$ cat config.mk
export PLATFORM = ihp-sg13g2
export DESIGN_NAME = cdb_arbiter
export DESIGN_NICKNAME = d
export VERILOG_FILES = /design/src/rtl/cdb_arbiter_pkg.sv /design/src/rtl/cdb_fifo.sv /design/src/rtl/cdb_arbiter.sv
export SDC_FILE = /design/constraint.sdc
export NUM_CORES = 1
export LEC_CHECK = 0
export BUFFER_PORTS_ARGS = -buffer_cell sg13g2_buf_2
export CORE_AREA = 24 24 428 431
export DETAILED_ROUTE_END_ITERATION = 6
export DIE_AREA = 0 0 452 455
export PLACE_DENSITY = 0.67
export SLEW_MARGIN = 10
export SYNTH_ARGS = -nofsm -noshare
export SYNTH_HDL_FRONTEND = slang
export SYNTH_SLANG_ARGS = --single-unit
export TNS_END_PERCENT = 50
$ cat constraint.sdc
create_clock -name clock -period 3.2 [get_ports clock]
set_clock_uncertainty 0.1 [all_clocks]
set_input_delay 0.64 -clock clock [delete_from_list [all_inputs] [get_ports clock]]
set_output_delay 0.64 -clock clock [all_outputs]
set_load 0.005 [all_outputs]
$ cat src/rtl/cdb_arbiter_pkg.sv
`default_nettype none
// +--------------------------------------------------------------------------+
// | cdb_arbiter_pkg : shared packet types and CDB arbiter defaults           |
// | Revision: 1.0                                                            |
// +--------------------------------------------------------------------------+
package cdb_arbiter_pkg;

   localparam int XLEN       = 32;
   localparam int TAG_W      = 5;
   localparam int CDB_NUM_FU = 4;
   localparam int CDB_QDEPTH = 2;

   localparam logic [4:0] ZERO_REG = 5'd0;

   typedef struct packed {
      logic            valid;
      logic [XLEN-1:0] NPC;
      logic [XLEN-1:0] alu_result;
      logic            take_branch;
      logic [4:0]      dest_reg_idx;
      logic [TAG_W-1:0] Tag;
   } EX_PACKET;

   typedef struct packed {
      logic             valid;
      logic [TAG_W-1:0] Tag;
      logic [XLEN-1:0]  Value;
      logic [XLEN-1:0]  NPC;
      logic             take_branch;
      logic [4:0]       dest_reg_idx;
      logic             done;
      logic             halt;
      logic             illegal;
   } CDB_PACKET;

endpackage
`default_nettype wire

$ cat src/rtl/cdb_fifo.sv
`default_nettype none
// +--------------------------------------------------------------------------+
// | cdb_fifo : per-FU queue of completed EX_PACKETs awaiting the CDB         |
// | Revision: 1.0                                                            |
// +--------------------------------------------------------------------------+
module cdb_fifo
   import cdb_arbiter_pkg::*;
#(
   parameter int QDEPTH = CDB_QDEPTH
)
(
   input  logic                     clock,
   input  logic                     reset,
   input  logic                     flush,
   input  logic                     push,
   input  EX_PACKET                 push_data,
   input  logic                     pop,
   output logic [$clog2(QDEPTH):0]  count,
   output EX_PACKET                 head
);

   localparam int PTR_W = $clog2(QDEPTH);
   localparam logic [PTR_W-1:0] c_ptr_one = PTR_W'(1);
   localparam logic [PTR_W:0]   c_cnt_one = (PTR_W+1)'(1);

   EX_PACKET         r_mem [QDEPTH];
   logic [PTR_W-1:0] r_head;
   logic [PTR_W-1:0] r_tail;
   logic [PTR_W:0]   r_count;

   always_ff @(posedge clock or negedge reset) begin
      if (!reset) begin
         r_head  <= '0;
         r_tail  <= '0;
         r_count <= '0;
      end else if (flush) begin
         r_head  <= '0;
         r_tail  <= '0;
         r_count <= '0;
      end else begin
         if (push) r_tail <= r_tail + c_ptr_one;
         if (pop)  r_head <= r_head + c_ptr_one;
         case ({push, pop})
            2'b10:   r_count <= r_count + c_cnt_one;
            2'b01:   r_count <= r_count - c_cnt_one;
            default: r_count <= r_count;
         endcase
      end
   end

   // Storage carries no reset; head is only consumed while count is non-zero.
   always_ff @(posedge clock) begin
      if (push && !flush) r_mem[r_tail] <= push_data;
   end

   assign count = r_count;
   assign head  = r_mem[r_head];

endmodule
`default_nettype wire

$ cat src/rtl/cdb_arbiter.sv
`default_nettype none
// +--------------------------------------------------------------------------+
// | cdb_arbiter : round-robin arbitration of FU results onto the CDB        |
// | Revision: 1.0                                                            |
// +--------------------------------------------------------------------------+
module cdb_arbiter
   import cdb_arbiter_pkg::*;
#(
   parameter int NUM_FU = CDB_NUM_FU,
   parameter int QDEPTH = CDB_QDEPTH
)
(
   input  logic              clock,
   input  logic              reset,
   input  logic              squash,
   input  logic [NUM_FU-1:0] fu_valid,
   input  EX_PACKET          fu_packet [NUM_FU],
   output logic [NUM_FU-1:0] fu_ready,
   output CDB_PACKET         cdb_packet,
   output logic              wb_regfile_en,
   output logic [4:0]        wb_regfile_idx,
   output logic [XLEN-1:0]   wb_regfile_data
);

   localparam int CNT_W  = $clog2(QDEPTH) + 1;
   localparam int RR_W   = $clog2(NUM_FU);
   localparam int CAND_W = RR_W + 1;

   localparam logic [CNT_W-1:0]  c_depth   = CNT_W'(QDEPTH);
   localparam logic [CAND_W-1:0] c_num_fu  = CAND_W'(NUM_FU);
   localparam logic [RR_W-1:0]   c_last_fu = RR_W'(NUM_FU - 1);
   localparam logic [RR_W-1:0]   c_rr_one  = RR_W'(1);

   logic [CNT_W-1:0]  w_count [NUM_FU];
   EX_PACKET          w_head  [NUM_FU];
   logic [NUM_FU-1:0] w_push;
   logic [NUM_FU-1:0] w_pop;
   logic [NUM_FU-1:0] w_req;
   logic [NUM_FU-1:0] w_unused_valid;
   logic              w_grant;
   logic [RR_W-1:0]   w_grant_idx;
   logic [CAND_W-1:0] w_cand;

   logic [RR_W-1:0]   r_rr_ptr;
   CDB_PACKET         r_cdb;
   logic              r_wb_en;

   generate
      for (genvar i = 0; i < NUM_FU; i++) begin : g_fu
         assign fu_ready[i]       = (w_count[i] < c_depth);
         assign w_req[i]          = (w_count[i] != '0);
         assign w_push[i]         = fu_valid[i] & fu_ready[i] & ~squash;
         assign w_pop[i]          = w_grant && (w_grant_idx == RR_W'(i));
         assign w_unused_valid[i] = w_head[i].valid;

         cdb_fifo #(
            .QDEPTH (QDEPTH)
         ) u_fifo (
            .clock     (clock),
            .reset     (reset),
            .flush     (squash),
            .push      (w_push[i]),
            .push_data (fu_packet[i]),
            .pop       (w_pop[i]),
            .count     (w_count[i]),
            .head      (w_head[i])
         );
      end
   endgenerate

   // Scan from lowest to highest priority so the rr_ptr-nearest requester wins.
   always_comb begin
      w_grant     = 1'b0;
      w_grant_idx = '0;
      w_cand      = '0;
      for (int k = NUM_FU - 1; k >= 0; k--) begin
         w_cand = {1'b0, r_rr_ptr} + CAND_W'(k);
         if (w_cand >= c_num_fu) w_cand = w_cand - c_num_fu;
         if (w_req[w_cand[RR_W-1:0]]) begin
            w_grant     = 1'b1;
            w_grant_idx = w_cand[RR_W-1:0];
         end
      end
      if (squash) w_grant = 1'b0;
   end

   always_ff @(posedge clock or negedge reset) begin
      if (!reset) begin
         r_rr_ptr <= '0;
         r_cdb    <= '0;
         r_wb_en  <= 1'b0;
      end else begin
         r_cdb.valid <= w_grant;
         r_wb_en     <= w_grant && (w_head[w_grant_idx].dest_reg_idx != ZERO_REG);
         if (w_grant) begin
            r_rr_ptr           <= (w_grant_idx == c_last_fu) ? '0 : w_grant_idx + c_rr_one;
            r_cdb.Value        <= w_head[w_grant_idx].take_branch ? w_head[w_grant_idx].NPC
                                                                  : w_head[w_grant_idx].alu_result;
            r_cdb.NPC          <= w_head[w_grant_idx].NPC;
            r_cdb.take_branch  <= w_head[w_grant_idx].take_branch;
            r_cdb.dest_reg_idx <= w_head[w_grant_idx].dest_reg_idx;
            r_cdb.Tag          <= w_head[w_grant_idx].Tag;
            r_cdb.done         <= 1'b1;
            r_cdb.halt         <= 1'b0;
            r_cdb.illegal      <= 1'b0;
         end
      end
   end

   assign cdb_packet      = r_cdb;
   assign wb_regfile_en   = r_wb_en;
   assign wb_regfile_idx  = r_cdb.dest_reg_idx;
   assign wb_regfile_data = r_cdb.Value;

endmodule
`default_nettype wire

Word level (Yosys, flattened, before mapping) --
Memory sizes are Yosys's and may differ from the RTL's. Index checks and enable logic that the tools add are counted.
Word-level totals: register bits 96, latch bits 0, memory bits (writable) 608, bits in read-only memories 0, memories kept 4
Memories:
- g_fu[0].u_fifo.r_mem | depth 2, width 76, read ports 1, clocked after Yosys merged registers in 0, wr ports 1, line cdb_fifo.sv:26 | EX_PACKET r_mem [QDEPTH];
- g_fu[1].u_fifo.r_mem | depth 2, width 76, read ports 1, clocked after Yosys merged registers in 0, wr ports 1, line cdb_fifo.sv:26
- g_fu[2].u_fifo.r_mem | depth 2, width 76, read ports 1, clocked after Yosys merged registers in 0, wr ports 1, line cdb_fifo.sv:26
- g_fu[3].u_fifo.r_mem | depth 2, width 76, read ports 1, clocked after Yosys merged registers in 0, wr ports 1, line cdb_fifo.sv:26
Cells by class: add/subtract/negate cells 24, $mul 0, divide/modulo/power cells 0, order comparisons 13, equality and inequality tests 11, shift-type cells 0, mux-type cells 58, bitwise logic cells 10, reduce and logical (&&, ||, !) cells 28
Operators with widths (number):
- binary-select mux 76 bit (select 2 bit) | 1
- 2-to-1 mux 75 bit | 2
- 2-to-1 mux 1 bit | 33
- 2-to-1 mux 32 bit | 1
- 2-to-1 mux 2 bit | 13
- nonzero test 2 bit | 12
- one-hot mux 2 bit (2 select lines) | 4
- subtractor 2 x 1 -> 2 bit (second input constant) | 8
- equality test 2 bit (second input constant) | 6
- >= comparator 3 bit (second input constant) | 4
- < comparator 2 x 3 -> 1 bit (second input constant) | 4
- nonzero test 3 bit | 4
- adder 2 x 1 -> 2 bit (second input constant) | 5
- equality test 2 x 1 -> 1 bit (second input constant) | 5
- logical AND 1 bit | 9
- adder 1 bit (second input constant) | 8
- AND 1 bit | 8
- binary-select mux 1 bit (select 2 bit) | 4
- < comparator 2 bit (second input constant) | 4
- adder 2 x 2 -> 3 bit (second input constant) | 2
- nonzero test 5 bit | 1
- adder 2 x 1 -> 3 bit (second input constant) | 1
- >= comparator 2 x 3 -> 1 bit (second input constant) | 1
- inverter 2 -> 3 bit | 1
- 3 further kinds | 3

Logic depth before layout (Yosys ltp) --
Gate-level depths: netlist of the first run.
depth in word-level cells 15, depth in mapped cells 13, mapped depth without buffers 8

Modules after synthesis --
Synthesis of the first run repeated with hierarchy kept, for this count alone.
Second synthesis, totals: cell total of the unflattened synthesis 2192, area total of the unflattened synthesis 59995.3 um^2
By module, submodules not included:
- cdb_fifo at g_fu[1].u_fifo ... | times used 3, cells each 429, area each 12495.7 um^2, seq. area each 7642.3 um^2
- cdb_fifo at g_fu[0].u_fifo | times used 1, cells each 430, area each 12606.4 um^2, seq. area each 7642.3 um^2
- cdb_arbiter | times used 1, cells each 475, area each 9901.6 um^2, seq. area each 3919.1 um^2

Least setup slack after synthesis of the first run --
No wires, ideal clock.
path type in2reg, start input port squash, end memory g_fu[0].u_fifo.r_mem[0][29] in the netlist's numbering, data arrival time 1.557 ns, required time 2.978 ns, path slack 1.422 ns, stages on the path 7, cell sequence buf_1 -> buf_1 -> nor3_1 -> buf_1 -> buf_2 -> buf_2 -> mux2_1
On the way: longest elaborated chain between the ends 5, elaborated cells between the ends (all ways) 6, those cells by class 2 x mux; 2 x bitwise; 2 x reduce/logical
RTL lines:
- start: declaration | line cdb_arbiter.sv:15 | input logic squash,
- inverter 1 bit | line cdb_arbiter.sv:52 | assign w_push[i] = fu_valid[i] & fu_ready[i] & ~squash;
- AND 1 bit | line cdb_arbiter.sv:52
- logical AND 1 bit * | line cdb_fifo.sv:53 | if (push && !flush) r_mem[r_tail] <= push_data;
- 2-to-1 mux 1 bit * | line cdb_fifo.sv:53
- 2-to-1 mux 1 bit (not written as such) * | line cdb_fifo.sv:53
- end: declaration | line cdb_fifo.sv:26
Every way passes the cells marked *; elsewhere a longest branch is shown, timed or not.

Worst setup path in the final report of the first run --
start register r_rr_ptr[1], end register r_cdb, in the netlist wb_regfile_data[21]
On the way: longest elaborated chain between the ends 14, elaborated cells between the ends (all ways) 37, those cells by class 7 x add/sub; 4 x order compare; 25 x mux; 1 x bitwise
RTL lines:
- start: declaration | line cdb_arbiter.sv:44 | logic [RR_W-1:0] r_rr_ptr;
- start signal: assignment | line cdb_arbiter.sv:96 | r_rr_ptr <= (w_grant_idx == c_last_fu) ? '0 : w_grant_idx + c_rr_one;
- adder 2 x 2 -> 3 bit | line cdb_arbiter.sv:77 | w_cand = {1'b0, r_rr_ptr} + CAND_W'(k);
- >= comparator 3 bit / subtractor 2 x 1 -> 2 bit (equally long branches) | line cdb_arbiter.sv:78 | if (w_cand >= c_num_fu) w_cand = w_cand - c_num_fu;
- 2-to-1 mux 2 bit | line cdb_arbiter.sv:78
- binary-select mux 1 bit (select 2 bit) | line cdb_arbiter.sv:79 | if (w_req[w_cand[RR_W-1:0]]) begin
- 2-to-1 mux 1 bit (not written as such) | line cdb_arbiter.sv:79
- 2-to-1 mux 2 bit (4 in a row) | line cdb_arbiter.sv:79
- inverter 2 -> 3 bit (not written as such) | line cdb_arbiter.sv:97, cdb_arbiter.sv:98
- binary-select mux 76 bit (select 2 bit) | line cdb_arbiter.sv:97, cdb_arbiter.sv:98
- 2-to-1 mux 75 bit (2 in a row)
- 2-to-1 mux 32 bit | line cdb_arbiter.sv:97 | r_cdb.Value <= w_head[w_grant_idx].take_branch ? w_head[w_grant_idx].NPC
- end: declaration | line cdb_arbiter.sv:45 | CDB_PACKET r_cdb;
Parallel ways exist; a longest one is shown, timed or not. The select of a mux whose other input is x is not followed. A chain may end at the register's enable or synchronous reset.

==> summary.md, run 1 <==
| Metric | Value |
|---|---|
| Outcome | complete, but fails checks |
| Failing checks | max-fanout violations |
| Max-fanout violation count | 1 |
| Slew @ Worst Pin | 795 ps |
| Crit-path cells | inv_1 > mux2_1 > a221oi_1 > buf_2 > buf_2 > buf_2 > mux2_1 > a221oi_1 > a21oi_1 > a21o_1 |
| Post-CTS resize count | 0 |
| Slew HR | 0.683 |
| Die X | 452 µm |
| Final worst-path setup slack | 443 ps |
| Pleak | 6230 nW |
| Maximum vdd drop | 9260 µV |
| Crit-path leading delay family | compound AO/OA/AOI/OAI gates |
| Worst-path maximum fanout | 8 |
| Synth unique cells | 32 |
| Synthesized area | 58,400 µm² |
| CP max-delay cell | a221oi_1 |
| Share of layout cells above drive strength 1 | 0.170 |
| Grt total ovfl | 0 |
| Clk buf depth | 3 |
| Metal4 usage | 0.000401 |
| Most common cell after layout, fill and taps aside | mux2_1 |
| R2R setup slack | 440 ps |
| # rows | 107 |
| Post-DP HPWL | 109,000 µm |
| Area Growth Syn to Fin | 22.6% |
| Number of global-route vias before repair | 21,600 |
| Critical path class | register to register |
| Setup Buffers After CTS | 0 |
| Layout Nets | 3,778 |
| Critical path's most frequent cell | buf_2 |
| Min-Delay Path Class | register to register |
| FMAX | 363 MHz |
| Metal3 GRT Util | 0.149 |
| Ys flop type | dfrbpq_1 |
| First-pass GRT wire length | 185,000 µm |
| Core Area | 163,000 µm² |
| CP Buf/Inv Count | 4 |
| Setup TNS | 0 ps |
| H-tree depth | 4 |
| Crit-path max cell delay | 630 ps |
| CTS root buf | buf_16 |
| Clk pin slew, worst setup/hold paths | 30 ps |
| Mapped Cells | 2,293 |
| Post-Route WL | 133,000 µm |
| Pwr Density | 537 nW/µm² |
| CTS Buf Count | 104 |
| Worst EP arrival | 2890 ps |
| Hold_buf cts | 0 |
| Worst setup EP type | register |
| N_diodes | 0 |
| Starting DRT DRC Count | 700 |
| Busiest grt layer | Metal2 |
| Commonest cells after routing, fill and taps aside | mux2_1, dfrbpq_1, tiehi |
| Clock net sink count | 696 |
| Dpl ws | 404 ps |
| Via/cell ratio | 5.61 |
| Final GP Congestion | 0.560 |
| Final worst path period share | 0.862 |
| # setup viols final | 0 |
| Largest net degree at the start of global routing | 17 |
| Total number of yosys warnings | 1 |
| Die area | 206,000 µm² |
| # Taps | 0 |
| Required @ worst endpoint | 3330 ps |
| Max-cap violations | 0 |
| Max-slew violations | 0 |
| Initial Util | 0.358 |
| GRT Resource Usage Total | 0.0822 |
| CP Launch Type | register |
| Residual DRC | 0 |
| Sequential share of the synthesized area | 0.584 |
| Fillers | 9,332 |
| CTS tree | done |
| # port buffers | 425 |
| Fin. Hold Viols | 0 |
| DRT antenna net count | 0 |
| Min cycle time layout | 2760 ps |
| Average size of a mapped cell | 25.5 µm² |
| RSZ-0062 raised after global routing | false |
| Vias | 19,500 |
| Initial antenna violation count | 1 |
| IO Count | 432 |
| Metal2 Use GR | 0.182 |
| Flops & latches, synth | 696 |
| Wire length per cell | 38.2 µm |
| Die Y | 455 µm |
| Skew-Pair Late Insertion Delay | 350 ps |
| DR pass1 iterations | 4 |
==> sequential cells by signal, indices dropped and copies added (netlist names) <==
signal              count
cdb_packet             40
g_fu.u_fifo.count       8
g_fu.u_fifo.r_head      4
g_fu.u_fifo.r_mem     600
g_fu.u_fifo.r_tail      4
r_rr_ptr                2
wb_regfile_data        32
wb_regfile_en           1
wb_regfile_idx          5
==> kinds of logic (layout without fill, tap and decap cells) <==
| logic type | Yosys count | count (layout) | share of synthesized area |
|---|---|---|---|
| mux | 890 | 890 | 0.299 |
| flops | 696 | 696 | 0.584 |
| compound gates | 272 | 272 | 0.0471 |
| buf+inv | 229 | 810 | 0.0378 |
| simple gates | 194 | 194 | 0.0294 |
| xor+xnor | 10 | 10 | 0.00248 |
| other cells | 2 | 602 | 0.000248 |
==> power by group <==
| part | internal, W | switching [W] |
|---|---|---|
| Sequential | 0.0174 | 0.00153 |
| Clock | 0.00512 | 0.00269 |
| Combinational | 0.00651 | 0.00518 |
==> cell usage after synthesis, drive strengths merged (8+ instances only) <==
cell      n  area [µm²]
nand2    16         116
mux4     67        2550
o21ai   108         980
inv      11        61.7
a21o     39         495
and2      8        72.6
mux2    823       14900
buf     218        2150
nand2b   55         499
dfrbpq  696       34100
nor2     19         142
nor3     12         116
xnor2     9         131
a21oi   112        1110
a221oi    8         116
nor2b    73         662
==> per-stage QoR <==
| stage | power (W) | area (µm²) | hold WS [ps] | std cells | utilization |
|---|---|---|---|---|---|
| floorplan | 0.0275 | 62800 | 170 | 2893 | - |
| CTS | 0.0388 | 71600 | 183 | 3474 | 0.439 |
| global route | 0.0403 | 71600 | 196 | 3474 | 0.439 |
| global placement | 0.0308 | 66500 | 174 | 3361 | 0.407 |
| finish | 0.0385 | 71600 | 182 | 3474 | 0.439 |
| detailed placement | 0.0309 | 66500 | 177 | 3361 | 0.407 |
==> worst min-delay path, cell delays in order, from the launching register on <==
cell	delay, ps
dfrbpq_1	180
nand2_1	40
o21ai_1	40
==> cell type report <==
class,count,area [µm²],area share
flip-flops and latches,696,34100,0.476
multi-input cells,1366,22100,0.309
repair buffers,686,5870,0.0820
clock buffers,113,5130,0.0716
tie cells,602,4370,0.0610
inverters,11,61.7,0.000861
==> layer usage <==
layer / vias to the layer above / wire length [µm]
Metal1: 10600 / -
Metal2: 8731 / 66300
Metal3: 151 / 65400
Metal4: 6 / 1010
Metal5: - / 114
==> worst paths after layout <==
path	from	endpoint	cells past startpoint
setup / recovery	r_rr_ptr[1]	wb_regfile_data[21]	10
min in group asynchronous	reset	cdb_packet[2]	1
hold / removal	cdb_packet[74]	cdb_packet[74]	2
setup reg to reg	r_rr_ptr[1]	wb_regfile_data[21]	10
hold reg to reg	cdb_packet[74]	cdb_packet[74]	2
max in group asynchronous	reset	cdb_packet[12]	4
(Power assumes the default switching activity.)
==> run 2: changes to the inputs <==
--- a/config.mk
+++ b/config.mk
@@ -6,12 +6,13 @@
 export NUM_CORES = 1
 export LEC_CHECK = 0
 export BUFFER_PORTS_ARGS = -buffer_cell sg13g2_buf_2
-export CORE_AREA = 24 24 428 431
+export CORE_AREA = 24 24 434 437
 export DETAILED_ROUTE_END_ITERATION = 6
-export DIE_AREA = 0 0 452 455
-export PLACE_DENSITY = 0.67
+export DIE_AREA = 0 0 458 461
+export GPL_TIMING_DRIVEN = 0
+export PLACE_DENSITY = 0.66
 export SLEW_MARGIN = 10
 export SYNTH_ARGS = -nofsm -noshare
 export SYNTH_HDL_FRONTEND = slang
 export SYNTH_SLANG_ARGS = --single-unit
-export TNS_END_PERCENT = 50
+export TNS_END_PERCENT = 1
==> summary.md, run 2 (synthesis results as in run 1) <==
| Metric | Value |
|---|---|
| Dpl cells | 3,487 (was 3,361) |
| Residual DRC | 0 (unchanged) |
| Pwr Density | 555 nW/µm² (was 537 nW/µm²) |
| Post-Route WL | 168,000 µm (was 133,000 µm) |
| Worst reg2reg path depth | 14 (was 10) |
| # setup viols final | 0 (unchanged) |
| Min cycle time layout | 2980 ps (was 2760 ps) |
| Commonest cells after routing, fill and taps aside | mux2_1, dfrbpq_1, tiehi (unchanged) |
| Failing checks | max-fanout violations (unchanged) |
| Maximum vdd drop | 6980 µV (was 9260 µV) |
| # port buffers | 424 (was 425) |
| Outcome | complete, but fails checks (unchanged) |
| Finished Cell Area | 73,000 µm² (was 71,600 µm²) |
| Most flops, register | g_fu.u_fifo.r_mem (unchanged) |
| Grt total ovfl | 0 (unchanged) |
| Non-Filler Instances | 3,601 (was 3,474) |
| CP Launch Type | register (unchanged) |
| Initial antenna violation count | 2 (was 1) |
| Slew @ Worst Pin | 630 ps (was 795 ps) |
| Die X | 458 µm (was 452 µm) |
| Post-DP HPWL | 139,000 µm (was 109,000 µm) |
| Hold slack | 187 ps (was 182 ps) |
| Die area | 211,000 µm² (was 206,000 µm²) |
| Share of layout cells above drive strength 1 | 0.183 (was 0.170) |
| Fin. Hold Viols | 0 (unchanged) |
| Worst EP arrival | 3120 ps (was 2890 ps) |
| Clock net sink count | 696 (unchanged) |
| Max reg flops | 600 (unchanged) |
| Fillers | 9,596 (was 9,332) |
| Final worst path period share | 0.932 (was 0.862) |
| RSZ-0062 raised after global routing | false (unchanged) |
| DR pass1 iterations | 4 (unchanged) |
| Required @ worst endpoint | 3340 ps (was 3330 ps) |
| Final worst-path setup slack | 218 ps (was 443 ps) |
| Clk buf depth | 3 (unchanged) |
| Pleak | 6430 nW (was 6230 nW) |
| DRT antenna net count | 0 (unchanged) |
| # Taps | 0 (unchanged) |
| Max-slew violations | 0 (unchanged) |
| IO Count | 432 (unchanged) |
| Dpl ws | 38.9 ps (was 404 ps) |
| Starting DRT DRC Count | 924 (was 700) |
| Most common cell after layout, fill and taps aside | mux2_1 (unchanged) |
| FMAX | 335 MHz (was 363 MHz) |
| # rows | 108 (was 107) |
| Layout Nets | 3,904 (was 3,778) |
| Clk pin slew, worst setup/hold paths | 30 ps (about the same) |
| CTS root buf | buf_16 (unchanged) |
| Initial Util | 0.349 (was 0.358) |
| Area Growth Syn to Fin | 24.9% (was 22.6%) |
| Worst-path maximum fanout | 8 (unchanged) |
| Vias | 21,000 (was 19,500) |
| Max-fanout violation count | 1 (unchanged) |
| Hold Path Depth | 2 (unchanged) |
| Setup TNS | 0 ps (unchanged) |
| Setup Buffers After CTS | 0 (unchanged) |
| Area of the multi-input gates | 22,100 µm² (unchanged) |
| Worst setup EP type | register (unchanged) |
| Max-cap violations | 0 (unchanged) |
| Min-Delay Path Class | register to register (unchanged) |
| Critical path class | register to register (unchanged) |
| H-tree depth | 4 (unchanged) |
| Die Y | 461 µm (was 455 µm) |
| First-pass GRT wire length | 222,000 µm (was 185,000 µm) |
| Skew-Pair Late Insertion Delay | 360 ps (was 350 ps) |
| Wire length per cell | 46.5 µm (was 38.2 µm) |
| Slew HR | 0.749 (was 0.683) |
| Core Area | 167,000 µm² (was 163,000 µm²) |
| DP Area | 67,900 µm² (was 66,500 µm²) |
| CTS tree | done (unchanged) |
| Final GP Congestion | 0.557 (was 0.560) |
| Register area | 34,100 µm² (unchanged) |
| Via/cell ratio | 5.84 (was 5.61) |
| Number of global-route vias before repair | 22,600 (was 21,600) |
| GRT Resource Usage Total | 0.100 (was 0.0822) |
| CTS Buf Count | 104 (unchanged) |
| Largest net degree at the start of global routing | 17 (unchanged) |
## run 2: power by group
part | total [W] | internal [W] | switching, W
combinational | 0.0138 | 0.00730 | 0.00651
clock | 0.00785 | 0.00512 | 0.00272
sequential | 0.0189 | 0.0174 | 0.00145
total | 0.0405 | 0.0299 | 0.0107
## run 2: final timing paths
kind,start,to,slack (ps)
max in group asynchronous,reset,cdb_packet[33],920
worst min-delay path,cdb_packet[74],cdb_packet[74],190
worst max register to register,g_fu[0].u_fifo.count[0],wb_regfile_data[16],220
worst max-delay path,g_fu[0].u_fifo.count[0],wb_regfile_data[16],220
worst min register to register,cdb_packet[74],cdb_packet[74],190
min in group asynchronous,reset,wb_regfile_idx[2],820
## run 2: per-stage QoR
step           total power (W)  utilization
2_1_floorplan           0.0275            -
3_3_place_gp            0.0320        0.398
3_5_place_dp            0.0329        0.406
4_1_cts                 0.0407        0.436
5_1_grt                 0.0423        0.436
6_report                0.0405        0.436
## run 2: what timing repair did
item | CTS | global route
gates resized for setup | 0 | 1
hold buffers | 0 | 0
endpoints found under the hold margin | 0 | 0
endpoints found under the setup margin | 0 | 1
## run 2: layout make-up
cell class	count	area share
flip-flops and latches	696	0.467
multi-input cells	1366	0.303
clock buffers	113	0.0702
repair buffers	594	0.0696
tie cells	602	0.0599
plain buffers	218	0.0294
inverters	11	0.000845
diodes	1	0.0000746
## run 2: per-layer routing
| layer | wire length (µm) | track usage | vias to the layer above |
|---|---|---|---|
| Metal1 | - | - | 10900 |
| Metal2 | 85700 | 0.232 | 9827 |
| Metal3 | 79200 | 0.173 | 303 |
| Metal4 | 2660 | 0.000683 | 8 |
| Metal5 | 61 | 0 | - |
## run 2: worst max-delay path: stages (launching register included)
cell and delay (ps):
dfrbpq_1 170, buf_4 90, buf_1 160, o21ai_1 150, and3_1 120, o21ai_1 140
buf_2 130, buf_4 100, buf_1 290, buf_4 240, buf_1 400, mux4_1 260
o21ai_1 260, a21oi_2 110, a21o_1 130
==> run 3: changes to the inputs <==
--- a/config.mk
+++ b/config.mk
@@ -10,6 +10,7 @@
 export DETAILED_ROUTE_END_ITERATION = 6
 export DIE_AREA = 0 0 458 461
 export GPL_TIMING_DRIVEN = 0
+export MAX_ROUTING_LAYER = Metal4
 export PLACE_DENSITY = 0.66
 export SLEW_MARGIN = 10
 export SYNTH_ARGS = -nofsm -noshare
==> summary.md, run 3 (synthesis results as in run 1) <==
| Metric | Value |
|---|---|
| Failing checks | max-fanout violations (unchanged) |
| Flop pwr share | 0.466 (about the same) |
| Vias | 20,900 (was 21,000) |
| Crit-path cells | buf_4 > buf_1 > o21ai_1 > and3_1 > o21ai_1 > buf_2 > buf_4 > buf_1 > buf_4 > buf_1 > mux4_1 > o21ai_1 > a21oi_2 > a21o_1 (unchanged) |
| Net Sw Frac | 0.263 (about the same) |
| Clk buf depth | 3 (unchanged) |
| Final worst path period share | 0.930 (was 0.932) |
| Layout Nets | 3,904 (unchanged) |
| Commonest cells after routing, fill and taps aside | mux2_1, dfrbpq_1, tiehi (unchanged) |
| Post-Route WL | 168,000 µm (about the same) |
| Max reg flops | 600 (unchanged) |
| H-tree depth | 4 (unchanged) |
| Worst setup path start | g_fu[0].u_fifo.count[0] (unchanged) |
| Dpl ws | 38.9 ps (unchanged) |
| Grt total ovfl | 0 (unchanged) |
| CP Launch Type | register (unchanged) |
| RSZ-0062 raised after global routing | false (unchanged) |
| Max-fanout violation count | 1 (unchanged) |
| Combinational power share | 0.340 (about the same) |
| Min cycle time layout | 2980 ps (about the same) |
| Die Y | 461 µm (unchanged) |
| # Taps | 0 (unchanged) |
| Final GP Congestion | 0.696 (was 0.557) |
| Max-slew violations | 0 (unchanged) |
| Residual DRC | 0 (unchanged) |
| Wire length per cell | 46.6 µm (was 46.5 µm) |
| Worst EP arrival | 3120 ps (about the same) |
| First-pass GRT wire length | 222,000 µm (about the same) |
| CP max-delay cell | buf_1 (unchanged) |
| Worst setup EP type | register (unchanged) |
| Min-Delay Path Class | register to register (unchanged) |
| Layout Utilization | 0.436 (about the same) |
| Required @ worst endpoint | 3340 ps (about the same) |
| Pwr Density | 555 nW/µm² (about the same) |
| Fin. Hold Viols | 0 (unchanged) |
| Crit-path max cell delay | 420 ps (was 400 ps) |
| Clock power share | 0.194 (about the same) |
| DRT antenna net count | 0 (unchanged) |
| Critical Path Sink | wb_regfile_data[17] (was wb_regfile_data[16]) |
| GRT Resource Usage Total | 0.138 (was 0.100) |
| # rows | 108 (unchanged) |
| Post-DP HPWL | 139,000 µm (unchanged) |
| Clk pin slew, worst setup/hold paths | 30 ps (about the same) |
| Skew-Pair Late Insertion Delay | 360 ps (about the same) |
| Share of layout cells above drive strength 1 | 0.183 (unchanged) |
| # setup viols final | 0 (unchanged) |
| Final worst-path setup slack | 225 ps (was 218 ps) |
| Switching Power | 0.0107 W (about the same) |
| Initial antenna violation count | 3 (was 2) |
| Hold_buf cts | 0 (unchanged) |
| Worst reg2reg path depth | 14 (unchanged) |
| R2R setup slack | 220 ps (about the same) |
| Starting DRT DRC Count | 981 (was 924) |
| Die X | 458 µm (unchanged) |
| Number of global-route vias before repair | 22,700 (was 22,600) |
| Hold slack | 182 ps (was 187 ps) |
| Clock net sink count | 696 (unchanged) |
| Outcome | complete, but fails checks (unchanged) |
| Maximum vdd drop | 7000 µV (was 6980 µV) |
| Die area | 211,000 µm² (unchanged) |
| Via/cell ratio | 5.81 (was 5.84) |
| R2R Path End | wb_regfile_data[17] (was wb_regfile_data[16]) |
| # port buffers | 424 (unchanged) |
| Slew HR | 0.765 (was 0.749) |
| Max-cap violations | 0 (unchanged) |
| Setup TNS | 0 ps (unchanged) |
| Internal power | 0.0299 W (about the same) |
| CTS Buf Count | 104 (unchanged) |
| Post-CTS resize count | 0 (unchanged) |
| Initial Util | 0.349 (unchanged) |
| CTS tree | done (unchanged) |
| Core Area | 167,000 µm² (unchanged) |
| IO Count | 432 (unchanged) |
| Finished Cell Area | 73,000 µm² (about the same) |
| DP Area | 67,900 µm² (unchanged) |
| Most common cell after layout, fill and taps aside | mux2_1 (unchanged) |
| Reg-to-reg startpoint | g_fu[0].u_fifo.count[0] (unchanged) |
| DR pass1 iterations | 4 (unchanged) |
| Worst-path maximum fanout | 8 (unchanged) |
| Pleak | 6430 nW (about the same) |
| Most flops, register | g_fu.u_fifo.r_mem (unchanged) |
| Setup Buffers After CTS | 0 (unchanged) |
| Area Growth Syn to Fin | 24.9% (about the same) |
| FMAX | 336 MHz (was 335 MHz) |
| Critical path class | register to register (unchanged) |
| Largest net degree at the start of global routing | 17 (unchanged) |
| Slew @ Worst Pin | 589 ps (was 630 ps) |
| CTS root buf | buf_16 (unchanged) |
## run 3: worst min path at each step
stage                               from              to  slack, ps  cells after the start
after floorplan           cdb_packet[73]  cdb_packet[73]        170                      2
after global placement     cdb_packet[8]   cdb_packet[8]        170                      2
after detailed placement  cdb_packet[76]  cdb_packet[76]        180                      2
after CTS                 cdb_packet[76]  cdb_packet[76]        190                      2
after global routing      cdb_packet[73]  cdb_packet[73]        200                      2
final                     cdb_packet[76]  cdb_packet[76]        180                      2
## run 3: routing by layer
layer   part of all wire  wire, µm  global-route usage  up-vias
Metal5                 0         0                   -        -
Metal4             0.016      2600            0.000605        0
Metal3              0.47     79200               0.174      254
Metal2              0.51     85900               0.232     9798
Metal1                 -         -                   -    10900
## run 3: layout make-up
class / instances / area [µm²]
Fill cell: 9595 / 94300
Sequential cell: 696 / 34100
Inverter: 11 / 61.7
Antenna cell: 2 / 10.9
Tie cell: 602 / 4370
Buffer: 218 / 2150
Timing Repair Buffer: 594 / 5080
Multi-Input combinational cell: 1366 / 22100
Clock buffer: 113 / 5130
## run 3: power groups by stage
stage                     clock, W  sequential (W)  combinational, W
final                      0.00784          0.0189            0.0138
after CTS                  0.00788          0.0189            0.0140
after global routing       0.00819          0.0192            0.0149
after global placement           0          0.0189            0.0131
after detailed placement         0          0.0190            0.0139
after floorplan                  0          0.0184           0.00905
## run 3: critical path: cells and delay by family (launching register included)
kind	cells	cell delay (ps)
buf+inv	7	1450
compound gates	5	740
mux	1	280
flops	1	180
simple gates	1	120
## run 3: metrics by stage
step	std cells	power, W
after floorplan	2893	0.0275
after global placement	3317	0.0320
after detailed placement	3487	0.0329
final	3602	0.0405
after CTS	3600	0.0407
after global routing	3602	0.0423
